`src/rtl/tetris_pkg.sv`:
```
// tetris_pkg -- shared constants and types for the Tetris input controller.
//   * Default timing constants for a 50 MHz CLOCK_50.
//   * Level range (LEVEL_MAX, LEVEL_W) and the score-to-level helper.
//   * Event priority order: a lower index wins arbitration.
//   * Repeat-FSM state type, used only when TETRIS_AUTOREPEAT_EN is defined.
package tetris_pkg;

    localparam int DEB_CYCLES_DEF   = 1000000;   // 20 ms
    localparam int GRAV_BASE_DEF    = 50000000;  // 1 s at level 0
    localparam int GRAV_STEP_DEF    = 5000000;   // 100 ms faster per level
    localparam int REPEAT_DELAY_DEF = 15000000;  // 300 ms before auto-repeat
    localparam int REPEAT_RATE_DEF  = 5000000;   // 100 ms between repeats

    localparam int LEVEL_MAX = 7;
    localparam int LEVEL_W   = 3;
    localparam int SCORE_W   = 5;

    // Event sources, listed in priority order (index 0 wins).
    localparam int PRI_LEFT  = 0;
    localparam int PRI_RIGHT = 1;
    localparam int PRI_ROT   = 2;
    localparam int PRI_GRAV  = 3;
    localparam int NUM_EVT   = 4;

    typedef enum logic [1:0] {
        RPT_IDLE   = 2'd0,
        RPT_DELAY  = 2'd1,
        RPT_REPEAT = 2'd2
    } rpt_state_e;

    // One level per four locked pieces, saturating at LEVEL_MAX.
    function automatic logic [LEVEL_W-1:0] level_of(input logic [SCORE_W-1:0] s);
        logic [SCORE_W-1:0] q;
        q = s >> 2;
        if (q > SCORE_W'(LEVEL_MAX))
            return LEVEL_W'(LEVEL_MAX);
        return q[LEVEL_W-1:0];
    endfunction

endpackage

```
`src/rtl/tetris_input_ctrl_btn_debounce.sv`:
```
// btn_debounce -- one push-button cleaner.
//   Raw active-low key -> 2-flop synchronizer -> stability counter.
//   The accepted (stable) state flips only after the synchronized input has
//   disagreed with it for DEB_CYCLES consecutive cycles.
// Ports:
//   CLOCK_50   in   system clock
//   resetn     in   synchronous active-low reset
//   key_n      in   raw asynchronous button, low = pressed
//   pressed    out  debounced level, 1 = pressed (released after reset)
//   press_evt  out  one-cycle pulse on each released->pressed flip
module btn_debounce
    import tetris_pkg::*;
#(
    parameter int DEB_CYCLES = DEB_CYCLES_DEF
) (
    input  logic CLOCK_50,
    input  logic resetn,
    input  logic key_n,
    output logic pressed,
    output logic press_evt
);

    localparam int CW = (DEB_CYCLES > 1) ? $clog2(DEB_CYCLES) : 1;

    logic [1:0]    sync_n;   // resets to the released level (high)
    logic          key_s;
    logic [CW-1:0] cnt;

    assign key_s = ~sync_n[1];

    always_ff @(posedge CLOCK_50) begin
        if (!resetn) begin
            sync_n    <= 2'b11;
            pressed   <= 1'b0;
            cnt       <= '0;
            press_evt <= 1'b0;
        end else begin
            sync_n    <= {sync_n[0], key_n};
            press_evt <= 1'b0;
            if (key_s == pressed) begin
                cnt <= '0;
            end else if (cnt == CW'(DEB_CYCLES - 1)) begin
                // Only the released->pressed direction produces an event.
                pressed   <= key_s;
                press_evt <= key_s;
                cnt       <= '0;
            end else begin
                cnt <= cnt + 1'b1;
            end
        end
    end

endmodule

```
`src/rtl/tetris_input_ctrl.sv`:
```
// tetris_input_ctrl -- turns raw buttons, the pause switch and the score into
// single-cycle move/gravity requests for the game logic.
//   * Three btn_debounce instances (left, right, rotate).
//   * Gravity timer whose period shrinks with the level.
//   * Fixed-priority arbiter (left > right > rot > gravity) with a pending
//     bit per source so a losing event is issued later rather than lost.
//   * Optional left/right auto-repeat, enabled by defining the macro
//     TETRIS_AUTOREPEAT_EN; the default build has no repeat logic.
// Ports:
//   CLOCK_50, resetn (sync, active-low)
//   key_left_n, key_right_n, key_rot_n  raw buttons, low = pressed
//   pause                               raw switch, 1 = paused
//   score [4:0]                         locked-piece count
//   left_final, right_final, rot_final  one-cycle move requests
//   tick_gravity                        one-cycle gravity request
//   level [2:0]                         current speed level
// GRAV_BASE must exceed LEVEL_MAX * GRAV_STEP so every period is positive.
module tetris_input_ctrl
    import tetris_pkg::*;
#(
    parameter int DEB_CYCLES   = DEB_CYCLES_DEF,
    parameter int GRAV_BASE    = GRAV_BASE_DEF,
    parameter int GRAV_STEP    = GRAV_STEP_DEF,
    parameter int REPEAT_DELAY = REPEAT_DELAY_DEF,
    parameter int REPEAT_RATE  = REPEAT_RATE_DEF
) (
    input  logic               CLOCK_50,
    input  logic               resetn,
    input  logic               key_left_n,
    input  logic               key_right_n,
    input  logic               key_rot_n,
    input  logic               pause,
    input  logic [SCORE_W-1:0] score,
    output logic               left_final,
    output logic               right_final,
    output logic               rot_final,
    output logic               tick_gravity,
    output logic [LEVEL_W-1:0] level
);

    localparam int GW = $clog2(GRAV_BASE);

    logic [1:0]         pause_sync;
    logic               pause_s;
    logic [2:0]         key_held;
    logic [2:0]         key_press;
    logic [GW-1:0]      grav_cnt;
    logic [GW-1:0]      period_m1;
    logic               grav_evt;
    logic [NUM_EVT-1:0] evt, req, win, pend, out_q;
    logic               unused_held;

    assign pause_s = pause_sync[1];

    // ---------------------------------------------------------------- keys
    btn_debounce #(.DEB_CYCLES(DEB_CYCLES)) u_deb_left (
        .CLOCK_50  (CLOCK_50),
        .resetn    (resetn),
        .key_n     (key_left_n),
        .pressed   (key_held[PRI_LEFT]),
        .press_evt (key_press[PRI_LEFT])
    );

    btn_debounce #(.DEB_CYCLES(DEB_CYCLES)) u_deb_right (
        .CLOCK_50  (CLOCK_50),
        .resetn    (resetn),
        .key_n     (key_right_n),
        .pressed   (key_held[PRI_RIGHT]),
        .press_evt (key_press[PRI_RIGHT])
    );

    btn_debounce #(.DEB_CYCLES(DEB_CYCLES)) u_deb_rot (
        .CLOCK_50  (CLOCK_50),
        .resetn    (resetn),
        .key_n     (key_rot_n),
        .pressed   (key_held[PRI_ROT]),
        .press_evt (key_press[PRI_ROT])
    );

    // ---------------------------------------------------------- auto-repeat
`ifdef TETRIS_AUTOREPEAT_EN
    localparam int RMAX = (REPEAT_DELAY > REPEAT_RATE) ? REPEAT_DELAY : REPEAT_RATE;
    localparam int RW   = $clog2(RMAX + 1);

    rpt_state_e    rpt_state [2];
    logic [RW-1:0] rpt_cnt   [2];
    logic [1:0]    rep_evt;

    // Channel 0 = left, 1 = right. The press cycle itself counts as the
    // first held cycle, so DELAY starts at 1 and the first repeat lands
    // REPEAT_DELAY cycles after the press event (REPEAT_DELAY >= 2).
    always_ff @(posedge CLOCK_50) begin
        if (!resetn) begin
            for (int i = 0; i < 2; i++) begin
                rpt_state[i] <= RPT_IDLE;
                rpt_cnt[i]   <= '0;
                rep_evt[i]   <= 1'b0;
            end
        end else begin
            for (int i = 0; i < 2; i++) begin
                rep_evt[i] <= 1'b0;
                case (rpt_state[i])
                    RPT_IDLE: begin
                        if (key_press[i]) begin
                            rpt_state[i] <= RPT_DELAY;
                            rpt_cnt[i]   <= RW'(1);
                        end
                    end
                    RPT_DELAY: begin
                        if (!key_held[i]) begin
                            rpt_state[i] <= RPT_IDLE;
                        end else if (rpt_cnt[i] == RW'(REPEAT_DELAY - 1)) begin
                            rpt_state[i] <= RPT_REPEAT;
                            rpt_cnt[i]   <= '0;
                            rep_evt[i]   <= 1'b1;
                        end else begin
                            rpt_cnt[i] <= rpt_cnt[i] + 1'b1;
                        end
                    end
                    RPT_REPEAT: begin
                        if (!key_held[i]) begin
                            rpt_state[i] <= RPT_IDLE;
                        end else if (rpt_cnt[i] == RW'(REPEAT_RATE - 1)) begin
                            rpt_cnt[i] <= '0;
                            rep_evt[i] <= 1'b1;
                        end else begin
                            rpt_cnt[i] <= rpt_cnt[i] + 1'b1;
                        end
                    end
                    default: rpt_state[i] <= RPT_IDLE;
                endcase
            end
        end
    end

    // Rotation never repeats, so its held level has no reader.
    assign unused_held = key_held[PRI_ROT];
`else
    // Without auto-repeat the held levels have no reader.
    assign unused_held = ^key_held;
`endif

    // ------------------------------------------------------------- gravity
    assign period_m1 = GW'(GRAV_BASE - 1 - GRAV_STEP * int'(level));
    // ">=" rather than "==" so a level-up that shortens the period below the
    // current count fires straight away instead of wrapping the counter.
    assign grav_evt  = !pause_s && (grav_cnt >= period_m1);

    // ----------------------------------------------------------- arbiter
    always_comb begin
        evt            = '0;
`ifdef TETRIS_AUTOREPEAT_EN
        evt[PRI_LEFT]  = key_press[PRI_LEFT]  | rep_evt[0];
        evt[PRI_RIGHT] = key_press[PRI_RIGHT] | rep_evt[1];
`else
        evt[PRI_LEFT]  = key_press[PRI_LEFT];
        evt[PRI_RIGHT] = key_press[PRI_RIGHT];
`endif
        evt[PRI_ROT]   = key_press[PRI_ROT];
        evt[PRI_GRAV]  = grav_evt;

        // Pause drops both fresh events and anything already waiting.
        req = pause_s ? '0 : (evt | pend);

        win = '0;
        for (int i = 0; i < NUM_EVT; i++)
            if (req[i] && (win == '0))
                win[i] = 1'b1;
    end

    always_ff @(posedge CLOCK_50) begin
        if (!resetn) begin
            pause_sync <= 2'b00;
            level      <= '0;
            grav_cnt   <= '0;
            pend       <= '0;
            out_q      <= '0;
        end else begin
            pause_sync <= {pause_sync[0], pause};
            level      <= level_of(score);
            if (!pause_s)
                grav_cnt <= grav_evt ? '0 : grav_cnt + 1'b1;
            // A repeat of an already pending source simply merges into it.
            pend  <= req & ~win;
            out_q <= win;
        end
    end

    assign left_final   = out_q[PRI_LEFT];
    assign right_final  = out_q[PRI_RIGHT];
    assign rot_final    = out_q[PRI_ROT];
    assign tick_gravity = out_q[PRI_GRAV];

endmodule

```
`config.mk`:
```
export PLATFORM = ihp-sg13g2
export DESIGN_NAME = tetris_input_ctrl
export DESIGN_NICKNAME = d
export VERILOG_FILES = /design/src/rtl/tetris_pkg.sv /design/src/rtl/tetris_input_ctrl_btn_debounce.sv /design/src/rtl/tetris_input_ctrl.sv
export SDC_FILE = /design/constraint.sdc
export NUM_CORES = 1
export LEC_CHECK = 0
export ABC_AREA = 1
export BUFFER_PORTS_ARGS = -buffer_cell sg13g2_buf_2
export CAP_MARGIN = 10
export CELL_PAD_IN_SITES_DETAIL_PLACEMENT = 1
export CELL_PAD_IN_SITES_GLOBAL_PLACEMENT = 1
export CORE_MARGIN = 20
export CORE_UTILIZATION = 40
export CTS_BUF_LIST = sg13g2_buf_8
export CTS_CLUSTER_DIAMETER = 150
export CTS_CLUSTER_SIZE = 6
export DETAILED_ROUTE_END_ITERATION = 12
export PLACE_DENSITY_LB_ADDON = 0.1
export SYNTH_ARGS = -nofsm -noshare
export SYNTH_HDL_FRONTEND = slang
export SYNTH_SLANG_ARGS = --single-unit
```
`constraint.sdc`:
```
create_clock -name CLOCK_50 -period 2 [get_ports CLOCK_50]
set_input_delay 0.4 -clock CLOCK_50 [delete_from_list [all_inputs] [get_ports CLOCK_50]]
set_output_delay 0.4 -clock CLOCK_50 [all_outputs]
set_load 0.005 [all_outputs]
```
`ihp-sg13g2_excerpts/config.mk`:
```
# Some lines of ihp-sg13g2/config.mk
# The design's config.mk overrides what is set with ?=.
export DONT_USE_CELLS += \
sg13g2_lgcp_1 \
sg13g2_sighold \
sg13g2_slgcp_1 \
sg13g2_dfrbp_2
export IO_PLACER_V ?= Metal2
export IO_PLACER_H ?= Metal3
export CORE_MARGIN ?= 17.5
export PLACE_DENSITY ?= 0.65
export MIN_ROUTING_LAYER    ?= Metal2
export MAX_ROUTING_LAYER    ?= Metal5
```
`ihp-sg13g2_excerpts/tech.lef`:
```
# Some lines of ihp-sg13g2/lef/sg13g2_tech.lef
LAYER Metal1
  TYPE ROUTING ;
  DIRECTION HORIZONTAL ;
  PITCH 0.42 ;
  WIDTH 0.16 ;
END Metal1
LAYER Metal2
  TYPE ROUTING ;
  DIRECTION VERTICAL ;
  PITCH 0.48 ;
  WIDTH 0.20 ;
END Metal2
LAYER Metal3
  TYPE ROUTING ;
  DIRECTION HORIZONTAL ;
  PITCH 0.42 ;
  WIDTH 0.20 ;
END Metal3
LAYER Metal4
  TYPE ROUTING ;
  DIRECTION VERTICAL ;
  PITCH 0.48 ;
  WIDTH 0.20 ;
END Metal4
LAYER Metal5
  TYPE ROUTING ;
  DIRECTION HORIZONTAL ;
  PITCH 0.42 ;
  WIDTH 0.20 ;
END Metal5
# Some lines of ihp-sg13g2/lef/sg13g2_stdcell.lef
SITE CoreSite
  CLASS CORE ;
  SIZE 0.48 BY 3.78 ;
END CoreSite
```
`ihp-sg13g2_excerpts/setRC.tcl`:
```
# Some lines of ihp-sg13g2/setRC.tcl
# Resistance in kohm and capacitance in pF, per um of wire. Final timing uses extracted values instead.
set_layer_rc -layer Metal2 -resistance 2.53519E-03 -capacitance 1.69121E-04
set_layer_rc -layer Metal3 -resistance 1.54329E-03 -capacitance 1.82832E-04
set_layer_rc -layer Metal4 -resistance 6.31424E-04 -capacitance 1.66454E-04
set_layer_rc -layer Metal5 -resistance 6.84051E-04 -capacitance 8.57431E-05
set_wire_rc -signal -resistance 2.07259E-03 -capacitance 1.73072E-04
set_wire_rc -clock -resistance 2.48603E-03 -capacitance 1.44812E-04
```
`ihp-sg13g2_excerpts/cells.lib`:
```
/* Parts of the Liberty data used for synthesis and timing (excerpt, values as in the source).
   Cells: for some kinds of gate, the type with the most total area after synthesis. Some cells of
   the worst setup path after layout are included. Delay tables are given for some arcs of that
   path, cut to the rows and columns near its slews and loads. Everything else is left out. */
/* ihp-sg13g2/lib/sg13g2_stdcell_typ_1p20V_25C.lib */
library (sg13g2_stdcell_typ_1p20V_25C) {
  delay_model : table_lookup;
  capacitive_load_unit (1,pf);
  leakage_power_unit : "1pW";
  time_unit : "1ns";
  voltage_unit : "1V";
  nom_temperature : 25;
  nom_voltage : 1.2;
  operating_conditions (sg13g2_stdcell_typ_1p20V_25C) {
    process : 1;
    temperature : 25;
    voltage : 1.2;
  }
  lu_table_template (TIMING_DELAY_7x7ds1) {
    variable_1 : input_net_transition;
    variable_2 : total_output_net_capacitance;
  }
  cell (sg13g2_dfrbpq_1) {
    area : 48.9888;
    cell_leakage_power : 510.516;
    pin (Q) {
      direction : "output";
      function : "IQ";
      timing () {
        related_pin : "CLK";
        timing_sense : non_unate;
        timing_type : rising_edge;
        cell_rise (TIMING_DELAY_7x7ds1) {
          index_1 ("0.0186, 0.0966, 0.174");
          index_2 ("0.001, 0.0234");
          values ( \
            "0.156312, 0.221556", \
            "0.193883, 0.259702", \
            "0.219552, 0.28525" \
          );
        }
      }
    }
    pin (CLK) {
      direction : "input";
      capacitance : 0.00276968;
    }
    pin (D) {
      direction : "input";
      capacitance : 0.00141962;
    }
    pin (RESET_B) {
      direction : "input";
      capacitance : 0.00508666;
    }
    ff (IQ,IQN) {
      clear : "RESET_B'";
      clocked_on : "CLK";
      next_state : "D";
    }
  }
  cell (sg13g2_inv_1) {
    area : 5.4432;
    cell_leakage_power : 63.0032;
    pin (Y) {
      direction : "output";
      function : "!(A)";
    }
    pin (A) {
      direction : "input";
      capacitance : 0.00286745;
    }
  }
  cell (sg13g2_nand2_1) {
    area : 7.2576;
    cell_leakage_power : 81.2456;
    pin (Y) {
      direction : "output";
      function : "!(A*B)";
    }
    pin (A) {
      direction : "input";
      capacitance : 0.00288593;
    }
    pin (B) {
      direction : "input";
      capacitance : 0.00297812;
    }
  }
  cell (sg13g2_nand2_2) {
    area : 10.8864;
    pin (Y) {
      direction : "output";
      function : "!(A*B)";
      timing () {
        related_pin : "A";
        timing_sense : negative_unate;
        timing_type : combinational;
        cell_fall (TIMING_DELAY_7x7ds1) {
          index_1 ("0.0186, 0.0966");
          index_2 ("0.001, 0.0468, 0.078");
          values ( \
            "0.027759, 0.128487, 0.194985", \
            "0.0486642, 0.169885, 0.237191" \
          );
        }
      }
      timing () {
        related_pin : "B";
        timing_sense : negative_unate;
        timing_type : combinational;
        cell_fall (TIMING_DELAY_7x7ds1) {
          index_1 ("0.0186, 0.0966");
          index_2 ("0.001, 0.0468");
          values ( \
            "0.0335398, 0.133185", \
            "0.0573555, 0.170153" \
          );
        }
      }
    }
    pin (A) {
      direction : "input";
      capacitance : 0.00559162;
    }
    pin (B) {
      direction : "input";
      capacitance : 0.00571313;
    }
  }
  cell (sg13g2_nor2_1) {
    area : 7.2576;
    cell_leakage_power : 82.9235;
    pin (Y) {
      direction : "output";
      function : "!(A+B)";
      timing () {
        related_pin : "B";
        timing_sense : negative_unate;
        timing_type : combinational;
        cell_fall (TIMING_DELAY_7x7ds1) {
          index_1 ("0.0186, 0.0966");
          index_2 ("0.001, 0.0234, 0.039");
          values ( \
            "0.0219387, 0.0737406, 0.108211", \
            "0.0431965, 0.119781, 0.157191" \
          );
        }
      }
    }
    pin (A) {
      direction : "input";
      capacitance : 0.00304068;
    }
    pin (B) {
      direction : "input";
      capacitance : 0.00291906;
    }
  }
  cell (sg13g2_nor2_2) {
    area : 10.8864;
    pin (Y) {
      direction : "output";
      function : "!(A+B)";
      timing () {
        related_pin : "B";
        timing_sense : negative_unate;
        timing_type : combinational;
        cell_rise (TIMING_DELAY_7x7ds1) {
          index_1 ("0.0186, 0.0966, 0.174");
          index_2 ("0.001, 0.0234");
          values ( \
            "0.0310609, 0.0993172", \
            "0.0515849, 0.133242", \
            "0.062146, 0.161613" \
          );
        }
      }
    }
    pin (A) {
      direction : "input";
      capacitance : 0.00580332;
    }
    pin (B) {
      direction : "input";
      capacitance : 0.00560432;
    }
  }
  cell (sg13g2_nor2b_2) {
    area : 12.7008;
    pin (Y) {
      direction : "output";
      function : "!(A+!B_N)";
      timing () {
        related_pin : "A";
        timing_sense : negative_unate;
        timing_type : combinational;
        cell_rise (TIMING_DELAY_7x7ds1) {
          index_1 ("0.0186, 0.0966, 0.174");
          index_2 ("0.001, 0.0468");
          values ( \
            "0.0307219, 0.166918", \
            "0.0513053, 0.202243", \
            "0.0617032, 0.235822" \
          );
        }
      }
    }
    pin (A) {
      direction : "input";
      capacitance : 0.00567165;
    }
    pin (B_N) {
      direction : "input";
      capacitance : 0.00268047;
    }
  }
  cell (sg13g2_nor3_1) {
    area : 9.072;
    pin (Y) {
      direction : "output";
      function : "!(A+B+C)";
      timing () {
        related_pin : "C";
        timing_sense : negative_unate;
        timing_type : combinational;
        cell_rise (TIMING_DELAY_7x7ds1) {
          index_1 ("0.0186, 0.0966");
          index_2 ("0.001, 0.0234");
          values ( \
            "0.05497, 0.255903", \
            "0.079928, 0.28532" \
          );
        }
      }
    }
    pin (A) {
      direction : "input";
      capacitance : 0.00301098;
    }
    pin (B) {
      direction : "input";
      capacitance : 0.00302226;
    }
    pin (C) {
      direction : "input";
      capacitance : 0.00289876;
    }
  }
  cell (sg13g2_xnor2_1) {
    area : 14.5152;
    cell_leakage_power : 194.767;
    pin (Y) {
      direction : "output";
      function : "!(A^B)";
    }
    pin (A) {
      direction : "input";
      capacitance : 0.00562179;
    }
    pin (B) {
      direction : "input";
      capacitance : 0.00508831;
    }
  }
}
```
# Word level (Yosys, flattened, before mapping)
# Index checks and enable logic that the tools add are counted.
[totals] wordCells=71 input_bits=11 ff_bits=111 output_inout_bits=7
[classes] bitwise=14 add_sub_neg=5 n_mul=1 n_reduce_logical=16 mux=10 eq_ne=6 order_cmp=2
[ops] operator="adder 20 x 1 -> 20 bit, second input constant" n=3
[ops] operator="equality test 20 bit, second input constant" n=3
[ops] operator="adder 26 x 1 -> 26 bit, second input constant" n=1
[ops] operator="greater-or-equal comparator 26 bit" n=1
[ops] operator="2-to-1 mux 26 bit" n=1
[ops] operator="subtractor 26 bit, first input constant" n=1
[ops] operator="multiplier 17 x 3 -> 20 bit, first input constant" n=1
[ops] operator="OR reduction 3 bit" n=6
[ops] operator="inverter 1 bit" n=11
[ops] operator="2-to-1 mux 1 bit" n=6
[ops] operator="2-to-1 mux 3 bit" n=2
[ops] operator="AND reduction 2 bit" n=3
[ops] operator="AND 4 bit" n=1
[ops] operator="logical AND 1 bit" n=4
[ops] operator="2-to-1 mux 4 bit" n=1
[ops] operator="inverter 4 bit" n=1
[ops] operator="OR 4 bit" n=1
[ops] operator="equality test 1 bit" n=3
[ops] operator="> comparator 3 bit, second input constant" n=1
[ops] operator="zero test 3 bit" n=1
[ops] operator="zero test 2 bit" n=1
[ops] operator="zero test 1 bit" n=1

# Logic depth before layout (Yosys ltp)
[depth] word_depth=18 depth_mapped=24 depth_no_buf=21

# By module
# From an unflattened synthesis, not the netlist that was laid out.
[hier_totals] hier_cells=658 hier_area_um2=10280.2
[modules_own_cells] module="btn_debounce" cells_per_inst=128 area_per_inst_um2=2030.3 seq_area_each_um2=1175.7 instances=3
[modules_own_cells] module="tetris_input_ctrl" cells_per_inst=274 area_per_inst_um2=4189.2 seq_area_each_um2=1861.6 instances=1

# Worst setup path after synthesis
# No wires, ideal clock.
[synth_timing] path_kind="register to register" from="reg grav_cnt[0]" to="reg grav_cnt[25]" synth_period_minus_slack_ns=1.965 t_required_ns=1.878 path_buffers=0 setup_slack_ns=0.035 setup_ns=0.122 t_arrival_ns=1.843 path_stages_with_launch=12 cell_sequence="dfrbpq_1 > nand2_2 > nor3_2 > nand4_1 > nor3_2 > nand4_1 > nor3_2 > nand4_1 > nor3_2 > nand3_1 > xor2_1 > nor2_2"
[synth_via] elab_chain_len=3 elab_cells_between_ends=4 cone_classes="add/sub (1); order compare (1); mux (1); reduce/logical (1)"
[synth_rtl] item="start, declared" line="tetris_input_ctrl.sv:47" source="logic [GW-1:0] grav_cnt;"
[synth_rtl] item="start signal, assigned" line="tetris_input_ctrl.sv:182" source="grav_cnt <= grav_evt ? '0 : grav_cnt + 1'b1;"
[synth_rtl] item="greater-or-equal comparator 26 bit" line="tetris_input_ctrl.sv:147" source="assign grav_evt = !pause_s && (grav_cnt >= period_m1);"
[synth_rtl] item="logical AND 1 bit" line="tetris_input_ctrl.sv:147"
[synth_rtl] item="2-to-1 mux 26 bit *" line="tetris_input_ctrl.sv:182"
# Mark *: on every way between the ends. The rest lies on a longest branch, timed or not.
# A chain may end at the register's enable or synchronous reset.

# Worst setup path in the final report
[layout_timing] from="reg u_deb_rot.cnt[0]" to="reg u_deb_rot.cnt[19]"
[layout_via] elab_chain_len=2 elab_cells_between_ends=3 cone_classes="add/sub (1); eq/ne (1); reduce/logical (1)"
[layout_rtl] item="start, declared" line="tetris_input_ctrl_btn_debounce.sv:27" source="logic [CW-1:0] cnt;"
[layout_rtl] item="start signal, assigned" line="tetris_input_ctrl_btn_debounce.sv:48" source="cnt <= cnt + 1'b1;"
[layout_rtl] item="branches (longest 2 deep; another with adder 20 x 1 -> 20 bit)"
# Several ways; the timed one is not identified.

# Cells and area after synthesis, for the excerpt's cell types
[synth_cells_by_type] cell="dfrbpq_1" n=110 total_area_um2=5388.8
[synth_cells_by_type] cell="nor2_1" n=116 total_area_um2=841.9
[synth_cells_by_type] cell="nor3_1" n=69 total_area_um2=626.0
[synth_cells_by_type] cell="nand2_1" n=79 total_area_um2=573.4
[synth_cells_by_type] cell="inv_1" n=84 total_area_um2=457.2
[synth_cells_by_type] cell="xnor2_1" n=14 total_area_um2=203.2
[synth_cells_by_type] cell="nor2b_2" n=6 total_area_um2=76.2
[synth_cells_by_type] cell="nand2_2" n=4 total_area_um2=43.5
[synth_cells_by_type] cell="nor2_2" n=1 total_area_um2=10.9
[synth_cells_by_type] cell="types not in the excerpt (18)" n=129 total_area_um2=1268.0
[synth_cells_by_type] cell="total" n=612 total_area_um2=9489.0

# Worst setup path after layout, arc by arc
# With extracted wires. A load is pins plus wire; the timer also models wire resistance, so a delay can differ from the table's value at that load.
[layout_path_start] path_kind="register to register" launch_clock_arrival_ns=0.2337
[layout_arcs] cell="dfrbpq_1" arc="CLK to Q" edge_in_out="rise to rise" wire_delay_in_ns=0.0000 input_transition_ns=0.0321 load_cap_pF=0.0159 arc_delay_ns=0.2062
[layout_arcs] cell="nand2_2" arc="B to Y" edge_in_out="rise to fall" wire_delay_in_ns=0.0001 input_transition_ns=0.0727 load_cap_pF=0.0098 arc_delay_ns=0.0710
[layout_arcs] cell="nor2b_2" arc="A to Y" edge_in_out="fall to rise" wire_delay_in_ns=0.0001 input_transition_ns=0.0458 load_cap_pF=0.0095 arc_delay_ns=0.0642
[layout_arcs] cell="nand2_2" arc="A to Y" edge_in_out="rise to fall" wire_delay_in_ns=0.0001 input_transition_ns=0.0593 load_cap_pF=0.0097 arc_delay_ns=0.0599
[layout_arcs] cell="nor2b_2" arc="A to Y" edge_in_out="fall to rise" wire_delay_in_ns=0.0000 input_transition_ns=0.0463 load_cap_pF=0.0156 arc_delay_ns=0.0830
[layout_arcs] cell="nand2_2" arc="A to Y" edge_in_out="rise to fall" wire_delay_in_ns=0.0002 input_transition_ns=0.0826 load_cap_pF=0.0135 arc_delay_ns=0.0769
[layout_arcs] cell="nor2b_2" arc="A to Y" edge_in_out="fall to rise" wire_delay_in_ns=0.0001 input_transition_ns=0.0599 load_cap_pF=0.0149 arc_delay_ns=0.0852
[layout_arcs] cell="nand2_2" arc="A to Y" edge_in_out="rise to fall" wire_delay_in_ns=0.0001 input_transition_ns=0.0817 load_cap_pF=0.0100 arc_delay_ns=0.0677
[layout_arcs] cell="nor2b_2" arc="A to Y" edge_in_out="fall to rise" wire_delay_in_ns=0.0001 input_transition_ns=0.0507 load_cap_pF=0.0153 arc_delay_ns=0.0834
[layout_arcs] cell="nand2_2" arc="A to Y" edge_in_out="rise to fall" wire_delay_in_ns=0.0002 input_transition_ns=0.0820 load_cap_pF=0.0109 arc_delay_ns=0.0700
[layout_arcs] cell="nor2b_2" arc="A to Y" edge_in_out="fall to rise" wire_delay_in_ns=0.0001 input_transition_ns=0.0529 load_cap_pF=0.0105 arc_delay_ns=0.0694
[layout_arcs] cell="nand2_2" arc="A to Y" edge_in_out="rise to fall" wire_delay_in_ns=0.0001 input_transition_ns=0.0642 load_cap_pF=0.0099 arc_delay_ns=0.0618
[layout_arcs] cell="nor2b_2" arc="A to Y" edge_in_out="fall to rise" wire_delay_in_ns=0.0001 input_transition_ns=0.0475 load_cap_pF=0.0133 arc_delay_ns=0.0764
[layout_arcs] cell="nand2_2" arc="A to Y" edge_in_out="rise to fall" wire_delay_in_ns=0.0002 input_transition_ns=0.0740 load_cap_pF=0.0126 arc_delay_ns=0.0718
[layout_arcs] cell="nor2_2" arc="B to Y" edge_in_out="fall to rise" wire_delay_in_ns=0.0002 input_transition_ns=0.0563 load_cap_pF=0.0113 arc_delay_ns=0.0754
[layout_arcs] cell="nand2_2" arc="A to Y" edge_in_out="rise to fall" wire_delay_in_ns=0.0001 input_transition_ns=0.0676 load_cap_pF=0.0106 arc_delay_ns=0.0647
[layout_arcs] cell="nor2b_2" arc="A to Y" edge_in_out="fall to rise" wire_delay_in_ns=0.0001 input_transition_ns=0.0499 load_cap_pF=0.0108 arc_delay_ns=0.0693
[layout_arcs] cell="nand2_2" arc="A to Y" edge_in_out="rise to fall" wire_delay_in_ns=0.0001 input_transition_ns=0.0647 load_cap_pF=0.0152 arc_delay_ns=0.0749
[layout_arcs] cell="nor2_2" arc="B to Y" edge_in_out="fall to rise" wire_delay_in_ns=0.0002 input_transition_ns=0.0618 load_cap_pF=0.0112 arc_delay_ns=0.0769
[layout_arcs] cell="nor2_1" arc="B to Y" edge_in_out="rise to fall" wire_delay_in_ns=0.0002 input_transition_ns=0.0679 load_cap_pF=0.0053 arc_delay_ns=0.0483
[layout_arcs] cell="nor3_1" arc="C to Y" edge_in_out="fall to rise" wire_delay_in_ns=0.0000 input_transition_ns=0.0320 load_cap_pF=0.0061 arc_delay_ns=0.1052
[layout_path_end] t_arrival_ns=1.8977 t_required_ns=2.0911 setup_slack_ns=0.1934

==> flow_summary.json <==
{
  "drv_fanout": 1,
  "syn_inst": 612,
  "first_pass_iters": 4,
  "power.switching_w": 0.000591,
  "gp_congestion": 0.466,
  "rows": 40,
  "fmax_ghz": 0.554,
  "io_pins": 18,
  "final_nets": 802,
  "cts-hold-fix-buffers": 0,
  "p_int_w": 0.00364,
  "arrival_ns": 1.90,
  "synth_seq_cells": 110,
  "synth.area.mux_share": 0,
  "setup_viol": 0,
  "path_cells": "nand2_2, nor2b_2, nand2_2, nor2b_2, nand2_2, nor2b_2, nand2_2, nor2b_2, nand2_2, nor2b_2, nand2_2, nor2b_2, nand2_2, nor2_2, nand2_2, nor2b_2, nand2_2, nor2_2, nor2_1, nor3_1",
  "area_growth_pct": 18.7,
  "critPathBufInv": 0,
  "core_mm2": 0.0232,
  "grt_use_total": 0.0564,
  "critPathTopFamily": "simple AND/OR/NAND/NOR gates",
  "wl_metal4_um": 51,
  "wl_metal2_mm": 8.83,
  "clock_power_share": 0.267,
  "crit_required_ns": 2.09,
  "wire_per_inst_um": 18.4,
  "hold_viol": 0,
  "cts_max_level": 4,
  "post_dp_cell_area_mm2": 0.0107,
  "status": "finished, violations left",
  "final_cell_mix": "tiehi, nor2_1, dfrbpq_1, inv_1, nor3_1",
  "worst_pin_slew_ns": 0.218,
  "switching_share": 0.140,
  "finClkSkew_ns": 0.00347,
  "max-vdd-ir-drop_mv": 13.1,
  "drc": 0,
  "violations": "max-fanout violations",
  "hp-class": "flop to flop",
  "grt_max_degree": 17,
  "path_max_fanout": 3,
  "rsz0062_at_grt": "yes",
  "cts_root_buffer": "buf_8",
  "yosys.area_share.simple": 0.306,
  "fp.dieArea_mm2": 0.0376,
  "cp_common_cell": "nand2_2",
  "p_seq_frac": 0.707,
  "end_kind": "flop",
  "antenna_found_initial": 0,
  "syn_area_mm2": 0.00949,
  "num_antenna_cells": 0,
  "vias": 3981,
  "worst_path_max_delay_cell": "dfrbpq_1",
  "taps": 0,
  "report.final.slew_viol_count": 0,
  "cts_buffer_depth": 2,
  "cts_tree": "done",
  "final_common_cell": "tiehi",
  "final_antenna_net_count": 0,
  "p_leak_nw": 709,
  "synth_comb_area_leader": "simple AND/OR/NAND/NOR gates",
  "max_stage_delay_ns": 0.21,
  "comb_power_share": 0.026,
  "cts_buffers": 17,
  "cts_sinks": 110,
  "hpwl_mm": 11.6,
  "drive_gt1_frac": 0.116,
  "vias_per_cell": 5.03,
  "totalWireLength_mm": 14.6,
  "final.period_utilization": 0.903,
  "final_area_mm2": 0.0113,
  "critPathKind": "flop to flop",
  "grt_pass1_vias": 4348,
  "port_buffers": 15,
  "syn_area_per_cell_um2": 15.5,
  "synth_seq_area_share": 0.568,
  "gr-total-overflow": 0,
  "holdWs_ns": 0.267,
  "yosysWarnings": 1,
  "synth_cell_types": 27,
  "fin_crit_ns": 1.81,
  "startpoint_type": "flop",
  "grt_first_pass_wirelength_mm": 25.0,
  "synth_compound_area_frac": 0.0378,
  "drt_iter0_markers": 103,
  "synth_xor_area_frac": 0.0275,
  "start_util": 0.409,
  "maxCapViolCount": 0,
  "routed-wl-metal3_mm": 5.69,
  "clkTransAtPathRegs_ns": 0.03,
  "dr.max_layer_used": "Metal4",
  "die_h_um": 194,
  "timing.slew.headroom": 0.913,
  "die_w_um": 194,
  "pwr_density_cell_mw_per_mm2": 376,
  "insertion_delay_ns": 0.24
}
[worst reg2reg max path, stage by stage (launching register included)]
cell	delay, ns
dfrbpq_1	0.21
nand2_2	0.07
nor2b_2	0.06
nand2_2	0.06
nor2b_2	0.08
nand2_2	0.08
nor2b_2	0.09
nand2_2	0.07
nor2b_2	0.08
nand2_2	0.07
nor2b_2	0.07
nand2_2	0.06
nor2b_2	0.08
nand2_2	0.07
nor2_2	0.08
nand2_2	0.06
nor2b_2	0.07
nand2_2	0.07
nor2_2	0.08
nor2_1	0.05
nor3_1	0.11
[registers in the layout, indices dropped and copies added (netlist names)]
name,count
grav_cnt,26
u_deb_left.cnt,20
u_deb_right.cnt,20
u_deb_rot.cnt,20
out_q,4
level,3
pend,3
pause_sync,2
u_deb_left.sync_n,2
u_deb_right.sync_n,2
u_deb_rot.sync_n,2
u_deb_left.press_evt,1
u_deb_left.pressed,1
u_deb_right.press_evt,1
u_deb_right.pressed,1
u_deb_rot.press_evt,1
u_deb_rot.pressed,1
[cell type report]
cell class | count | area, um^2
multi-input cells | 402 | 3670
inverters | 85 | 464
fillers | 1658 | 12000
repair buffers | 65 | 533
clock inverters | 2 | 10.9
clock buffers | 17 | 401
flip-flops and latches | 110 | 5390
tie cells | 110 | 798
[stage by stage]
step                      TNS [ns]  cells  setup slack (ns)  utilization  power [W]
after floorplan                  0    721            0.0351            -    0.00309
after global placement           0    767            0.0874        0.460    0.00313
after detailed placement    -0.170    767            -0.109        0.460    0.00313
after CTS                        0    786           0.00446        0.479    0.00427
after global routing       -0.0146    791           -0.0146        0.485    0.00437
final                            0    791             0.193        0.485    0.00423
[synthesized netlist by cell type]
master	instances	area share
a21oi_1	16	0.015
a22oi_1	8	0.0091
and2_1	4	0.0038
and3_1	1	0.0013
and4_1	1	0.0015
buf_1	14	0.011
dfrbpq_1	110	0.57
inv_1	84	0.048
inv_2	1	0.00076
nand2_1	79	0.060
nand2_2	4	0.0046
nand2b_1	12	0.011
nand3_1	6	0.0057
nand3b_1	1	0.0013
nand4_1	7	0.0080
nor2_1	116	0.089
nor2_2	1	0.0011
nor2b_1	23	0.022
nor2b_2	6	0.0080
nor3_1	69	0.066
nor3_2	6	0.010
nor4_1	8	0.0092
o21ai_1	14	0.013
or3_1	2	0.0027
tiehi	1	0.00076
xnor2_1	14	0.021
xor2_1	4	0.0061
[layer usage]
metal	up-vias	GRT usage
Metal5	-	0
Metal4	0	0
Metal3	17	0.0845
Metal2	1679	0.148
Metal1	2285	-
[kinds of logic (layout without fill, tap and decap cells)]
logic type      after synthesis  in the layout
xor+xnor                     18             18
buf+inv                      99            169
simple gates                346            346
compound gates               38             38
other cells                   1            110
flops                       110            110
[power groups by stage]
stage	Combinational [W]	Sequential (W)	Clock (W)
2_1_floorplan	0.0000748	0.00302	0
3_3_place_gp	0.000105	0.00302	0
3_5_place_dp	0.000108	0.00302	0
4_1_cts	0.000109	0.00299	0.00118
5_1_grt	0.000130	0.00299	0.00125
6_report	0.000111	0.00299	0.00113
[path summary, 6_finish.rpt]
path,start,end,slack (ns),cells after the start
max,u_deb_rot.cnt[0],u_deb_rot.cnt[19],0.19,20
min,u_deb_rot.sync_n[0],u_deb_rot.sync_n[1],0.27,1
max reg2reg,u_deb_rot.cnt[0],u_deb_rot.cnt[19],0.19,20
min reg2reg,u_deb_rot.sync_n[0],u_deb_rot.sync_n[1],0.27,1
[what timing repair did]
action | CTS | global route
setup buffers | 0 | 5
pin swaps | 0 | 1
gates cloned | 0 | 0
endpoints found under the setup margin | 5 | 38
resized for setup | 8 | 31
Note: power is estimated with default switching activity, not from simulation.
